<file path="config.mk">
export PLATFORM = ihp-sg13g2
export DESIGN_NAME = generador_sync_vga
export DESIGN_NICKNAME = d
export VERILOG_FILES = /design/src/rtl/vga_timing_pkg.sv /design/src/rtl/divisor_pixel.sv /design/src/rtl/generador_sync_vga.sv
export SDC_FILE = /design/constraint.sdc
export NUM_CORES = 1
export LEC_CHECK = 0
export ABC_AREA = 0
export BUFFER_PORTS_ARGS = -buffer_cell sg13g2_buf_2
export CORE_AREA = 20 20 103 106
export CTS_BUF_LIST = sg13g2_buf_8
export CTS_CLUSTER_SIZE = 7
export DETAILED_ROUTE_END_ITERATION = 10
export DIE_AREA = 0 0 123 126
export GPL_ROUTABILITY_DRIVEN = 0
export PLACE_DENSITY_LB_ADDON = 0.15
export SYNTH_ARGS = -nofsm -noshare
export SYNTH_HDL_FRONTEND = slang
export SYNTH_SLANG_ARGS = --single-unit
</file>
<file path="constraint.sdc">
create_clock -name reloj -period 3.1 [get_ports reloj]
set_clock_uncertainty 0.05 [all_clocks]
set_input_delay 0.465 -clock reloj [delete_from_list [all_inputs] [get_ports reloj]]
set_output_delay 0.465 -clock reloj [all_outputs]
set_load 0.005 [all_outputs]
</file>
<file path="src/rtl/vga_timing_pkg.sv">
// VGA 640x480@60 timing constants shared by the sync generator and its prescaler.
package vga_timing_pkg;

    // Counter width for both Qh and Qv
    localparam int unsigned CNT_W = 10;

    // Prescaler width for the default divide-by-4 pixel clock
    localparam int unsigned PRESC_W = 2;

    // Default pixel clock divider (100 MHz -> 25 MHz)
    localparam int unsigned DIV_PIXEL_DEF = 4;

    // Horizontal timing in pixels
    localparam int unsigned H_VIS_DEF  = 640;
    localparam int unsigned H_FP_DEF   = 16;
    localparam int unsigned H_SYNC_DEF = 96;
    localparam int unsigned H_BP_DEF   = 48;
    localparam int unsigned H_TOTAL    = H_VIS_DEF + H_FP_DEF + H_SYNC_DEF + H_BP_DEF;

    // Vertical timing in lines
    localparam int unsigned V_VIS_DEF  = 480;
    localparam int unsigned V_FP_DEF   = 10;
    localparam int unsigned V_SYNC_DEF = 2;
    localparam int unsigned V_BP_DEF   = 33;
    localparam int unsigned V_TOTAL    = V_VIS_DEF + V_FP_DEF + V_SYNC_DEF + V_BP_DEF;

    // Sync pulse windows (inclusive)
    localparam int unsigned H_SYNC_START = H_VIS_DEF + H_FP_DEF;
    localparam int unsigned H_SYNC_END   = H_SYNC_START + H_SYNC_DEF - 1;
    localparam int unsigned V_SYNC_START = V_VIS_DEF + V_FP_DEF;
    localparam int unsigned V_SYNC_END   = V_SYNC_START + V_SYNC_DEF - 1;

endpackage

</file>
<file path="src/rtl/divisor_pixel.sv">
// Pixel prescaler: counts 0..DIV_PIXEL-1 and strobes pixel_tick on the last count.
module divisor_pixel
    import vga_timing_pkg::*;
#(
    parameter int unsigned DIV_PIXEL = DIV_PIXEL_DEF
) (
    input  logic reloj,
    input  logic resetM,
    output logic pixel_tick
);

    localparam int unsigned PW = (DIV_PIXEL > 1) ? $clog2(DIV_PIXEL) : 1;
    localparam logic [PW-1:0] LAST = PW'(DIV_PIXEL - 1);

    logic [PW-1:0] presc_q;

    // Prescaler register, wraps on equality with the last count
    always_ff @(posedge reloj or posedge resetM) begin
        if (resetM) begin
            presc_q <= '0;
        end else if (presc_q == LAST) begin
            presc_q <= '0;
        end else begin
            presc_q <= presc_q + PW'(1);
        end
    end

    // Strobe decodes the registered count, so it is low throughout reset
    always_comb begin
        pixel_tick = (presc_q == LAST);
    end

endmodule

</file>
<file path="src/rtl/generador_sync_vga.sv">
// VGA sync generator: pixel/line counters with registered, zero-skew sync decode.
// Optional end-of-frame pulse on fin_cuadro when GENSYNC_FRAME_TICK_EN is defined.
module generador_sync_vga
    import vga_timing_pkg::*;
#(
    parameter int unsigned DIV_PIXEL = DIV_PIXEL_DEF,
    parameter int unsigned H_VIS     = H_VIS_DEF,
    parameter int unsigned H_FP      = H_FP_DEF,
    parameter int unsigned H_SYNC    = H_SYNC_DEF,
    parameter int unsigned H_BP      = H_BP_DEF,
    parameter int unsigned V_VIS     = V_VIS_DEF,
    parameter int unsigned V_FP      = V_FP_DEF,
    parameter int unsigned V_SYNC    = V_SYNC_DEF,
    parameter int unsigned V_BP      = V_BP_DEF
) (
    input  logic             reloj,
    input  logic             resetM,
    output logic [CNT_W-1:0] Qh,
    output logic [CNT_W-1:0] Qv,
    output logic             pixel_tick,
    output logic             hsync,
    output logic             vsync,
    output logic             video_on
`ifdef GENSYNC_FRAME_TICK_EN
    ,
    output logic             fin_cuadro
`endif
);

    localparam logic [CNT_W-1:0] H_LAST   = CNT_W'(H_VIS + H_FP + H_SYNC + H_BP - 1);
    localparam logic [CNT_W-1:0] V_LAST   = CNT_W'(V_VIS + V_FP + V_SYNC + V_BP - 1);
    localparam logic [CNT_W-1:0] H_VIS_C  = CNT_W'(H_VIS);
    localparam logic [CNT_W-1:0] V_VIS_C  = CNT_W'(V_VIS);
    localparam logic [CNT_W-1:0] HS_FIRST = CNT_W'(H_VIS + H_FP);
    localparam logic [CNT_W-1:0] HS_LAST  = CNT_W'(H_VIS + H_FP + H_SYNC - 1);
    localparam logic [CNT_W-1:0] VS_FIRST = CNT_W'(V_VIS + V_FP);
    localparam logic [CNT_W-1:0] VS_LAST  = CNT_W'(V_VIS + V_FP + V_SYNC - 1);

    logic [CNT_W-1:0] qh_q, qh_d;
    logic [CNT_W-1:0] qv_q, qv_d;
    logic             hsync_q, hsync_d;
    logic             vsync_q, vsync_d;
    logic             video_on_q, video_on_d;
    logic             tick;

    divisor_pixel #(
        .DIV_PIXEL (DIV_PIXEL)
    ) u_divisor_pixel (
        .reloj      (reloj),
        .resetM     (resetM),
        .pixel_tick (tick)
    );

    // Next counter values; sync/blank decode the *next* values so they land with the counters
    always_comb begin
        qh_d = qh_q;
        qv_d = qv_q;
        if (qh_q == H_LAST) begin
            qh_d = '0;
            if (qv_q == V_LAST) begin
                qv_d = '0;
            end else begin
                qv_d = qv_q + CNT_W'(1);
            end
        end else begin
            qh_d = qh_q + CNT_W'(1);
        end
        hsync_d    = !((qh_d >= HS_FIRST) && (qh_d <= HS_LAST));
        vsync_d    = !((qv_d >= VS_FIRST) && (qv_d <= VS_LAST));
        video_on_d = (qh_d < H_VIS_C) && (qv_d < V_VIS_C);
    end

    // Counters and decoded outputs advance only on pixel ticks
    always_ff @(posedge reloj or posedge resetM) begin
        if (resetM) begin
            qh_q       <= '0;
            qv_q       <= '0;
            hsync_q    <= 1'b1;
            vsync_q    <= 1'b1;
            video_on_q <= 1'b0;
        end else if (tick) begin
            qh_q       <= qh_d;
            qv_q       <= qv_d;
            hsync_q    <= hsync_d;
            vsync_q    <= vsync_d;
            video_on_q <= video_on_d;
        end
    end

`ifdef GENSYNC_FRAME_TICK_EN
    logic frame_wrap;
    logic fin_cuadro_q;

    // Wrap of the last pixel of the last line
    always_comb begin
        frame_wrap = tick && (qh_q == H_LAST) && (qv_q == V_LAST);
    end

    // One-cycle pulse aligned with the (0,0) counter update
    always_ff @(posedge reloj or posedge resetM) begin
        if (resetM) begin
            fin_cuadro_q <= 1'b0;
        end else begin
            fin_cuadro_q <= frame_wrap;
        end
    end

    // Registered end-of-frame pulse onto its port
    always_comb begin
        fin_cuadro = fin_cuadro_q;
    end
`endif

    // Output drive
    always_comb begin
        Qh         = qh_q;
        Qv         = qv_q;
        pixel_tick = tick;
        hsync      = hsync_q;
        vsync      = vsync_q;
        video_on   = video_on_q;
    end

endmodule

</file>
<file path="ihp-sg13g2_excerpts/config.mk">
# From ihp-sg13g2/config.mk (excerpt)
# The design's config.mk overrides what is set with ?=.
export DONT_USE_CELLS += \
sg13g2_lgcp_1 \
sg13g2_sighold \
sg13g2_slgcp_1 \
sg13g2_dfrbp_2
export CORE_MARGIN ?= 17.5
export PLACE_DENSITY ?= 0.65
export MIN_ROUTING_LAYER    ?= Metal2
export MAX_ROUTING_LAYER    ?= Metal5
</file>
<file path="ihp-sg13g2_excerpts/tech.lef">
# From ihp-sg13g2/lef/sg13g2_tech.lef (excerpt)
LAYER Metal1
  TYPE ROUTING ;
  DIRECTION HORIZONTAL ;
  PITCH 0.42 ;
  WIDTH 0.16 ;
END Metal1
LAYER Metal2
  TYPE ROUTING ;
  DIRECTION VERTICAL ;
  PITCH 0.48 ;
  WIDTH 0.20 ;
END Metal2
LAYER Metal3
  TYPE ROUTING ;
  DIRECTION HORIZONTAL ;
  PITCH 0.42 ;
  WIDTH 0.20 ;
END Metal3
LAYER Metal4
  TYPE ROUTING ;
  DIRECTION VERTICAL ;
  PITCH 0.48 ;
  WIDTH 0.20 ;
END Metal4
LAYER Metal5
  TYPE ROUTING ;
  DIRECTION HORIZONTAL ;
  PITCH 0.42 ;
  WIDTH 0.20 ;
END Metal5
# From ihp-sg13g2/lef/sg13g2_stdcell.lef (excerpt)
SITE CoreSite
  CLASS CORE ;
  SIZE 0.48 BY 3.78 ;
END CoreSite
</file>
<file path="ihp-sg13g2_excerpts/setRC.tcl">
# From ihp-sg13g2/setRC.tcl (excerpt)
# Resistance in kohm and capacitance in pF, per um of wire. Final timing uses extracted values instead.
set_layer_rc -layer Metal2 -resistance 2.53519E-03 -capacitance 1.69121E-04
set_layer_rc -layer Metal3 -resistance 1.54329E-03 -capacitance 1.82832E-04
set_layer_rc -layer Metal4 -resistance 6.31424E-04 -capacitance 1.66454E-04
set_layer_rc -layer Metal5 -resistance 6.84051E-04 -capacitance 8.57431E-05
set_wire_rc -signal -resistance 2.07259E-03 -capacitance 1.73072E-04
set_wire_rc -clock -resistance 2.48603E-03 -capacitance 1.44812E-04
</file>
<file path="ihp-sg13g2_excerpts/cells.lib">
/* Excerpt of the cell library that the flow read, with its values unchanged. Cells: for some kinds
   of gate, the type with the most total area after synthesis. It also covers part of the worst
   setup path after synthesis. Some of that path's arcs have their delay table, in full. Other
   cells, attributes and tables are omitted. */
/* ihp-sg13g2/lib/sg13g2_stdcell_typ_1p20V_25C.lib */
library (sg13g2_stdcell_typ_1p20V_25C) {
  delay_model : table_lookup;
  capacitive_load_unit (1,pf);
  leakage_power_unit : "1pW";
  time_unit : "1ns";
  voltage_unit : "1V";
  nom_temperature : 25;
  nom_voltage : 1.2;
  operating_conditions (sg13g2_stdcell_typ_1p20V_25C) {
    process : 1;
    temperature : 25;
    voltage : 1.2;
  }
  lu_table_template (TIMING_DELAY_7x7ds1) {
    variable_1 : input_net_transition;
    variable_2 : total_output_net_capacitance;
  }
  cell (sg13g2_dfrbpq_1) {
    area : 48.9888;
    cell_leakage_power : 510.516;
    pin (Q) {
      direction : "output";
      function : "IQ";
      max_capacitance : 0.3;
      timing () {
        related_pin : "CLK";
        timing_sense : non_unate;
        timing_type : rising_edge;
        cell_rise (TIMING_DELAY_7x7ds1) {
          index_1 ("0.0186, 0.0966, 0.174, 0.3294, 0.6408, 1.263, 2.5074");
          index_2 ("0.001, 0.0234, 0.039, 0.0648, 0.108, 0.18, 0.3");
          values ( \
            "0.156312, 0.221556, 0.264872, 0.336742, 0.456284, 0.655461, 0.98727", \
            "0.193883, 0.259702, 0.303134, 0.374646, 0.494267, 0.693571, 1.02603", \
            "0.219552, 0.28525, 0.328671, 0.400172, 0.519756, 0.718981, 1.05283", \
            "0.258003, 0.323679, 0.367198, 0.438686, 0.558207, 0.75734, 1.0894", \
            "0.313349, 0.378983, 0.422406, 0.494019, 0.613563, 0.812697, 1.14462", \
            "0.389671, 0.455303, 0.498808, 0.570266, 0.689911, 0.889149, 1.22102", \
            "0.492522, 0.55849, 0.601935, 0.673454, 0.793027, 0.992345, 1.32417" \
          );
        }
      }
    }
    pin (CLK) {
      direction : "input";
      capacitance : 0.00276968;
    }
    pin (D) {
      direction : "input";
      capacitance : 0.00141962;
    }
    pin (RESET_B) {
      direction : "input";
      capacitance : 0.00508666;
    }
    ff (IQ,IQN) {
      clear : "RESET_B'";
      clocked_on : "CLK";
      next_state : "D";
    }
  }
  cell (sg13g2_nand2_1) {
    area : 7.2576;
    cell_leakage_power : 81.2456;
    pin (Y) {
      direction : "output";
      function : "!(A*B)";
      max_capacitance : 0.3;
    }
    pin (A) {
      direction : "input";
      capacitance : 0.00288593;
    }
    pin (B) {
      direction : "input";
      capacitance : 0.00297812;
    }
  }
  cell (sg13g2_nor4_2) {
    area : 21.7728;
    pin (Y) {
      direction : "output";
      function : "!(A+B+C+D)";
      max_capacitance : 0.6;
      timing () {
        related_pin : "A";
        timing_sense : negative_unate;
        timing_type : combinational;
        cell_rise (TIMING_DELAY_7x7ds1) {
          index_1 ("0.0186, 0.0966, 0.174, 0.3294, 0.6408, 1.263, 2.5074");
          index_2 ("0.001, 0.0468, 0.078, 0.1296, 0.216, 0.36, 0.6");
          values ( \
            "0.111204, 0.386114, 0.570494, 0.875226, 1.38517, 2.23498, 3.65122", \
            "0.13666, 0.41212, 0.597162, 0.9026, 1.41326, 2.26325, 3.67965", \
            "0.153314, 0.431654, 0.616906, 0.92241, 1.43355, 2.28362, 3.69974", \
            "0.175937, 0.465974, 0.651832, 0.95763, 1.47227, 2.31937, 3.73643", \
            "0.202236, 0.523651, 0.715443, 1.02435, 1.53574, 2.3867, 3.80406", \
            "0.226634, 0.61119, 0.819002, 1.14323, 1.66535, 2.51877, 3.93516", \
            "0.251214, 0.738489, 0.981652, 1.3404, 1.89618, 2.77534, 4.20275" \
          );
        }
      }
    }
    pin (A) {
      direction : "input";
      capacitance : 0.00575888;
    }
    pin (B) {
      direction : "input";
      capacitance : 0.00571716;
    }
    pin (C) {
      direction : "input";
      capacitance : 0.00567206;
    }
    pin (D) {
      direction : "input";
      capacitance : 0.00553397;
    }
  }
  cell (sg13g2_o21ai_1) {
    area : 9.072;
    cell_leakage_power : 126.64;
    pin (Y) {
      direction : "output";
      function : "!((A1+A2)*B1)";
      max_capacitance : 0.3;
    }
    pin (A1) {
      direction : "input";
      capacitance : 0.00337155;
    }
    pin (A2) {
      direction : "input";
      capacitance : 0.0033406;
    }
    pin (B1) {
      direction : "input";
      capacitance : 0.00320963;
    }
  }
  cell (sg13g2_xnor2_1) {
    area : 14.5152;
    cell_leakage_power : 194.767;
    pin (Y) {
      direction : "output";
      function : "!(A^B)";
      max_capacitance : 0.3;
      timing () {
        related_pin : "B";
        timing_sense : non_unate;
        timing_type : combinational;
        cell_rise (TIMING_DELAY_7x7ds1) {
          index_1 ("0.0186, 0.0966, 0.174, 0.3294, 0.6408, 1.263, 2.5074");
          index_2 ("0.001, 0.0234, 0.039, 0.0648, 0.108, 0.18, 0.3");
          values ( \
            "0.04714, 0.18021, 0.270233, 0.418857, 0.667403, 1.08137, 1.77114", \
            "0.0754391, 0.216223, 0.306536, 0.455278, 0.70431, 1.11826, 1.80917", \
            "0.0931871, 0.250497, 0.341779, 0.490536, 0.739384, 1.15429, 1.84316", \
            "0.117208, 0.310498, 0.410206, 0.56315, 0.812356, 1.22616, 1.91621", \
            "0.149833, 0.402467, 0.524303, 0.697577, 0.959387, 1.37655, 2.06584", \
            "0.191337, 0.52849, 0.685582, 0.903255, 1.20989, 1.66133, 2.36013", \
            "0.243792, 0.692733, 0.905899, 1.19166, 1.58563, 2.13011, 2.91259" \
          );
        }
      }
    }
    pin (A) {
      direction : "input";
      capacitance : 0.00562179;
    }
    pin (B) {
      direction : "input";
      capacitance : 0.00508831;
    }
  }
}
</file>
# Word-level counts from Yosys, hierarchy flattened
# Cells that the tools add are included.
[totals] wordCells=27 reg_bits=25 input_bits=2 out_inout_bits=24
[classes] n_addsub=3 n_eq_ne=3 order_cmp=6 mux=4 reduce_logical=5
[op_table] cell="$mux W10" n=3
[op_table] cell="$add A10 B1 Y10 const B" n=2
[op_table] cell="$eq A10 B10 Y1 const B" n=2
[op_table] cell="$ge A10 B10 Y1 const B" n=1
[op_table] cell="$ge A10 B9 Y1 const B" n=1
[op_table] cell="$le A10 B10 Y1 const B" n=1
[op_table] cell="$le A10 B9 Y1 const B" n=1
[op_table] cell="$lt A10 B10 Y1 const B" n=1
[op_table] cell="$lt A10 B9 Y1 const B" n=1
[op_table] cell="$logic_and A1 B1 Y1" n=3
[op_table] cell="$add A2 B1 Y2 const B" n=1
[op_table] cell="$eq A2 B2 Y1 const B" n=1
[op_table] cell="$logic_not A1 Y1" n=2
[op_table] cell="$mux W2" n=1

# Logic depth before layout (Yosys ltp)
[logic_depth] depth_word=6 depth_mapped=7 depth_no_buf=6

# By module
# A second synthesis with hierarchy kept.
[unflattened] cells_unflattened=140 area_unflattened_um2=2389.6
[modules_own_cells] mod="generador_sync_vga" cells_each=134 n_inst=1 seq_area_each_um2=1126.7 area_each_um2=2257.1
[modules_own_cells] mod="divisor_pixel" cells_each=6 n_inst=1 seq_area_each_um2=98.0 area_each_um2=132.5

# Least setup slack after synthesis
# No wires, ideal clock.
[synth_path] path_kind="register to register" startpoint="reg qh_q[1] (netlist: Qh[1])" endpoint="reg vsync_q (netlist: vsync)" stages_incl_launch_ff=8 setup_time_ps=128 t_required_ps=2922 path_buffers=1 synth_period_minus_slack_ps=1225 arrival_time_ps=1046 setup_slack_ps=1875 cell_sequence="dfrbpq_1 -> and4_1 -> buf_8 -> nand2_2 -> nor4_2 -> xnor2_1 -> nand3_1 -> o21ai_1"
[synth_via] elab_chain_cells=5 word_cells_on_any_way=6 cone_classes="2 x order compare; 1 x eq/ne; 1 x mux; 2 x reduce/logical"
[synth_rtl] item="start: declaration" line_no="generador_sync_vga.sv:39" source="logic [CNT_W-1:0] qh_q, qh_d;"
[synth_rtl] item="start signal: assignment" line_no="generador_sync_vga.sv:82" source="qh_q <= qh_d;"
[synth_rtl] item="$eq A10 B10 Y1 (*)" line_no="generador_sync_vga.sv:58" source="if (qh_q == H_LAST) begin"
[synth_rtl] item="$mux W10 (*)" line_no="generador_sync_vga.sv:58"
[synth_rtl] item="$ge A10 B9 Y1 or $le A10 B9 Y1 (tied branches)" line_no="generador_sync_vga.sv:69" source="vsync_d = !((qv_d >= VS_FIRST) && (qv_d <= VS_LAST));"
[synth_rtl] item="$logic_and A1 B1 Y1 (*)" line_no="generador_sync_vga.sv:69"
[synth_rtl] item="$logic_not A1 Y1 (*)" line_no="generador_sync_vga.sv:69"
[synth_rtl] item="end signal: assignment" line_no="generador_sync_vga.sv:85" source="vsync_q <= vsync_d;"
[synth_rtl] item="end: declaration" line_no="generador_sync_vga.sv:42" source="logic vsync_q, vsync_d;"
# Mark *: on every way between the ends. The rest lies on a longest branch, timed or not.
# A chain may end at the register's enable or synchronous reset.

# Final worst setup path
[layout_path] startpoint="reg qh_q[0] (netlist: Qh[0])" endpoint="reg vsync_q (netlist: vsync)"
# The elaborated chain is that of the path after synthesis.

# Use of the excerpt's cells after synthesis
[synth_cell_usage] cell="dfrbpq_1" n=25 area_um2=1224.7
[synth_cell_usage] cell="xnor2_1" n=15 area_um2=217.7
[synth_cell_usage] cell="o21ai_1" n=17 area_um2=154.2
[synth_cell_usage] cell="nand2_1" n=17 area_um2=123.4
[synth_cell_usage] cell="nor4_2" n=1 area_um2=21.8
[synth_cell_usage] cell="other types (23)" n=59 area_um2=606.0
[synth_cell_usage] cell="total" n=134 area_um2=2347.8

# Cell delays on the worst setup path before layout
# No wires, ideal clock.
[synth_launch] path_kind="register to register" launch_clock_arrival_ns=0.0000
[synth_arcs] cell="dfrbpq_1" arc="CLK to Q" edges="rise to rise" input_slew_ns=0.0000 fanout=6 load_pF=0.0225 arc_delay_ns=0.2099 out_arrival_ns=0.2099
[synth_arcs] cell="and4_1" arc="B to X" edges="rise to rise" input_slew_ns=0.0997 fanout=1 load_pF=0.0087 arc_delay_ns=0.1868 out_arrival_ns=0.3966
[synth_arcs] cell="buf_8" arc="A to X" edges="rise to rise" input_slew_ns=0.0615 fanout=6 load_pF=0.0200 arc_delay_ns=0.0842 out_arrival_ns=0.4808
[synth_arcs] cell="nand2_2" arc="B to Y" edges="rise to fall" input_slew_ns=0.0255 fanout=7 load_pF=0.0294 arc_delay_ns=0.0982 out_arrival_ns=0.5791
[synth_arcs] cell="nor4_2" arc="A to Y" edges="fall to rise" input_slew_ns=0.1102 fanout=1 load_pF=0.0051 arc_delay_ns=0.1644 out_arrival_ns=0.7434
[synth_arcs] cell="xnor2_1" arc="B to Y" edges="rise to rise" input_slew_ns=0.1159 fanout=3 load_pF=0.0094 arc_delay_ns=0.1341 out_arrival_ns=0.8776
[synth_arcs] cell="nand3_1" arc="A to Y" edges="rise to fall" input_slew_ns=0.1190 fanout=1 load_pF=0.0032 arc_delay_ns=0.0888 out_arrival_ns=0.9664
[synth_arcs] cell="o21ai_1" arc="A2 to Y" edges="fall to rise" input_slew_ns=0.0680 fanout=1 load_pF=0.0014 arc_delay_ns=0.0801 out_arrival_ns=1.0464
[synth_capture] arrival_time_ns=1.0464 t_required_ns=2.9217 setup_slack_ns=1.8753

==> key figures <==
Outcome
  – Outcome: completed

Pwr
  – PwrDens: 232.4 nW/um2
  – Leakage power: 0.2658 uW
  – Worst vdd ir: 4433 uV

STA
  – Final max-slew violation count: 0
  – Fin. Hold Viols: 0
  – Max transition margin: 91.10%
  – Worst slew pin tran: 223.2 ps
  – Final setup violation count: 0
  – Fmax: 0.7182 GHz
  – Setup tns final: 0 ps
  – Post-route setup slack: 1708 ps
  – Final critical-path share of the clock period: 44.91%
  – Pins over their fanout limit: 0
  – Minimum clock period: 1392 ps
  – RSZ-0062 raised after global routing: no

CTS
  – Number of setup buffers added after CTS: 0
  – Post-CTS sizing: 0
  – TritonCTS clock tree: built
  – Clk sinks: 25
  – CTS H-tree depth: 2
  – Hold buffer count at cts: 0
  – TritonCTS Buffers: 5
  – Reg clk slew, reported paths: 30 ps
  – Worst skew pair latency: 140 ps
  – Clock root buffer: buf_8
  – Clock buffer depth: 2

Min path
  – Hold WC Path Type: flip-flop to flip-flop

Detailed routing
  – WL Metal3: 1872 um
  – Drt drc: 0
  – Total Wirelength: 4183 um
  – Vias post-DR: 1,008
  – Routed Antenna Nets: 0
  – WL Metal2: 2302 um
  – Metal4 routed WL: 8 um
  – Initial DRC Count: 57
  – Vias per cell: 5.860
  – Routed length per instance: 24.32 um
  – Iteration count of the initial detailed-routing pass: 3

Setup path
  – Crit Path Category: flip-flop to flip-flop
  – Crit path DAT: 1360 ps
  – R2R Setup Slk: 1710 ps
  – Worst reg-to-reg path cell count: 6
  – Reg2reg end: vsync
  – CP startpoint: Qh[0]
  – WP data required: 3060 ps
  – Crit start category: flip-flop
  – Crit path to: vsync
  – Critical Path End Type: flip-flop
  – Crit path max fanout: 7
  – RR Startpoint: Qh[0]

Die
  – Tap Count: 0
  – Starting Density: 34.20%
  – Die X: 123 um
  – Placeable Area: 6866 um2
  – I/O pin count: 26
  – Cell Rows: 22
  – Die Y: 126 um
  – Die area: 15,500 um2

Job
  – Max Cap Viol: 0

Placed design
  – Pre-CTS WS: 1709 ps
  – Count of buffers from port buffering: 25
  – DP Area: 2595 um2
  – Hpwl dp: 3282 um

Synth
  – Synth top area cells: dfrbpq_1 (52%), xnor2_1 (9.3%), o21ai_1 (6.6%), nand2_1 (5.3%), nand3_1 (2.7%)
  – Net Count, Synth: 136
  – Post-synthesis area per instance: 17.52 um2
  – Netlist cell types: 28
  – Cell taking the most area after synthesis: dfrbpq_1
  – Yosys top cell area share: 52.16%
  – Seq/Total Area, Yosys: 52.16%
  – Number of synthesized register bits: 25
  – Yosys warning count: 1
  – Synthesized cell area: 2348 um2
  – Synth Instances: 134

Global routing
  – Vias in the first global route: 1,061
  – Pin count of the biggest net entering global routing: 9
  – Overall routing resource usage: 3.814%
  – Initial antenna violation count: 0
  – First-pass GRT wire length: 6494 um
  – Total grt overflow: 0

Finish
  – Area Overhead vs Synth: 16.23%
  – Diode count: 0
  – Post-route design area: 2729 um2
  – Layout cell share with drive strength beyond 1: 21.51%
  – Most frequent cells in the layout: dfrbpq_1 (25), buf_2 (25), nand2_1 (17), o21ai_1 (17), xnor2_1 (15)
  – Final Util: 39.75%
  – Nets: 173
-- through the flow --
stage               hold WS [ps]  total power [uW]  cells
finish                     217.1             634.1    172
detailed placement         213.2             438.7    164
global placement           206.9             438.5    164
global route               236.8             650.9    172
floorplan                  197.8             436.4    134
CTS                        225.0             639.7    172
-- registers in the layout, indices dropped and copies added, names as in the netlist --
register / cells
u_divisor_pixel.presc_q: 2
Qv: 10
video_on: 1
vsync: 1
Qh: 10
hsync: 1
-- worst max-delay path: stages (launching register included) --
cell and delay, ps:
dfrbpq_1 250, and4_1 260, nand2_2 160, nor4_2 170
xnor2_1 160, nand3_1 110, o21ai_1 90
-- metal layers --
metal / vias to the layer above / part of all wire [%] / GRT usage, %
Metal3: 5 / 45 / 6.234
Metal2: 439 / 55 / 9.454
Metal4: 0 / 0.19 / 0
Metal5: - / 0 / 0
Metal1: 564 / - / -
-- where the power goes --
| part | switching [uW] | total [uW] | internal, uW |
|---|---|---|---|
| Combinational | 4.14 | 5.10 | 0.943 |
| Sequential | 0 | 430 | 430 |
| Clock | 77.3 | 199 | 122 |
| Total | 81.5 | 634 | 552 |
-- final cells by class --
type	instances	area, um2
Clock buffer	5	117.9
Clock inverter	3	16.33
Fill cell	460	4137
Inverter	6	32.66
Multi-Input combinational cell	101	1060
Sequential cell	25	1225
Timing Repair Buffer	32	277.6
-- logic make-up after synthesis --
| kind of cell | Yosys count | share of synthesized area [%] |
|---|---|---|
| simple gates | 61 | 25.43 |
| flops | 25 | 52.16 |
| compound gates | 23 | 9.042 |
| xor+xnor | 16 | 9.892 |
| buf+inv | 8 | 2.705 |
| mux | 1 | 0.7728 |
-- synthesized netlist by cell type --
cell type and number:
dfrbpq_1 25, nand2_1 17, o21ai_1 17, xnor2_1 15, nand3_1 7, inv_1 6, a21oi_1 5, and2_1 5
nand2b_1 5, nand4_1 5, nor3_1 4, and4_1 3, nor4_1 3, nor2_1 2, nor3_2 2, a21o_1 1
and3_2 1, buf_1 1, buf_8 1, mux2_1 1, nand2_2 1, nand2b_2 1, nand3b_1 1, nor2_2 1
nor2b_1 1, nor4_2 1, or3_1 1, xor2_1 1
-- worst min-delay path by stage --
| stage | from | endpoint | slack (ps) | cells past startpoint |
|---|---|---|---|---|
| 6_report | u_divisor_pixel.presc_q[0] | u_divisor_pixel.presc_q[0] | 220 | 1 |
| 5_1_grt | u_divisor_pixel.presc_q[0] | u_divisor_pixel.presc_q[0] | 240 | 1 |
| 2_1_floorplan | u_divisor_pixel.presc_q[0] | u_divisor_pixel.presc_q[0] | 200 | 1 |
| 3_3_place_gp | u_divisor_pixel.presc_q[0] | u_divisor_pixel.presc_q[0] | 210 | 1 |
| 3_5_place_dp | u_divisor_pixel.presc_q[0] | u_divisor_pixel.presc_q[0] | 210 | 1 |
| 4_1_cts | u_divisor_pixel.presc_q[1] | u_divisor_pixel.presc_q[1] | 230 | 1 |
Note: power is estimated with default switching activity, not from simulation.
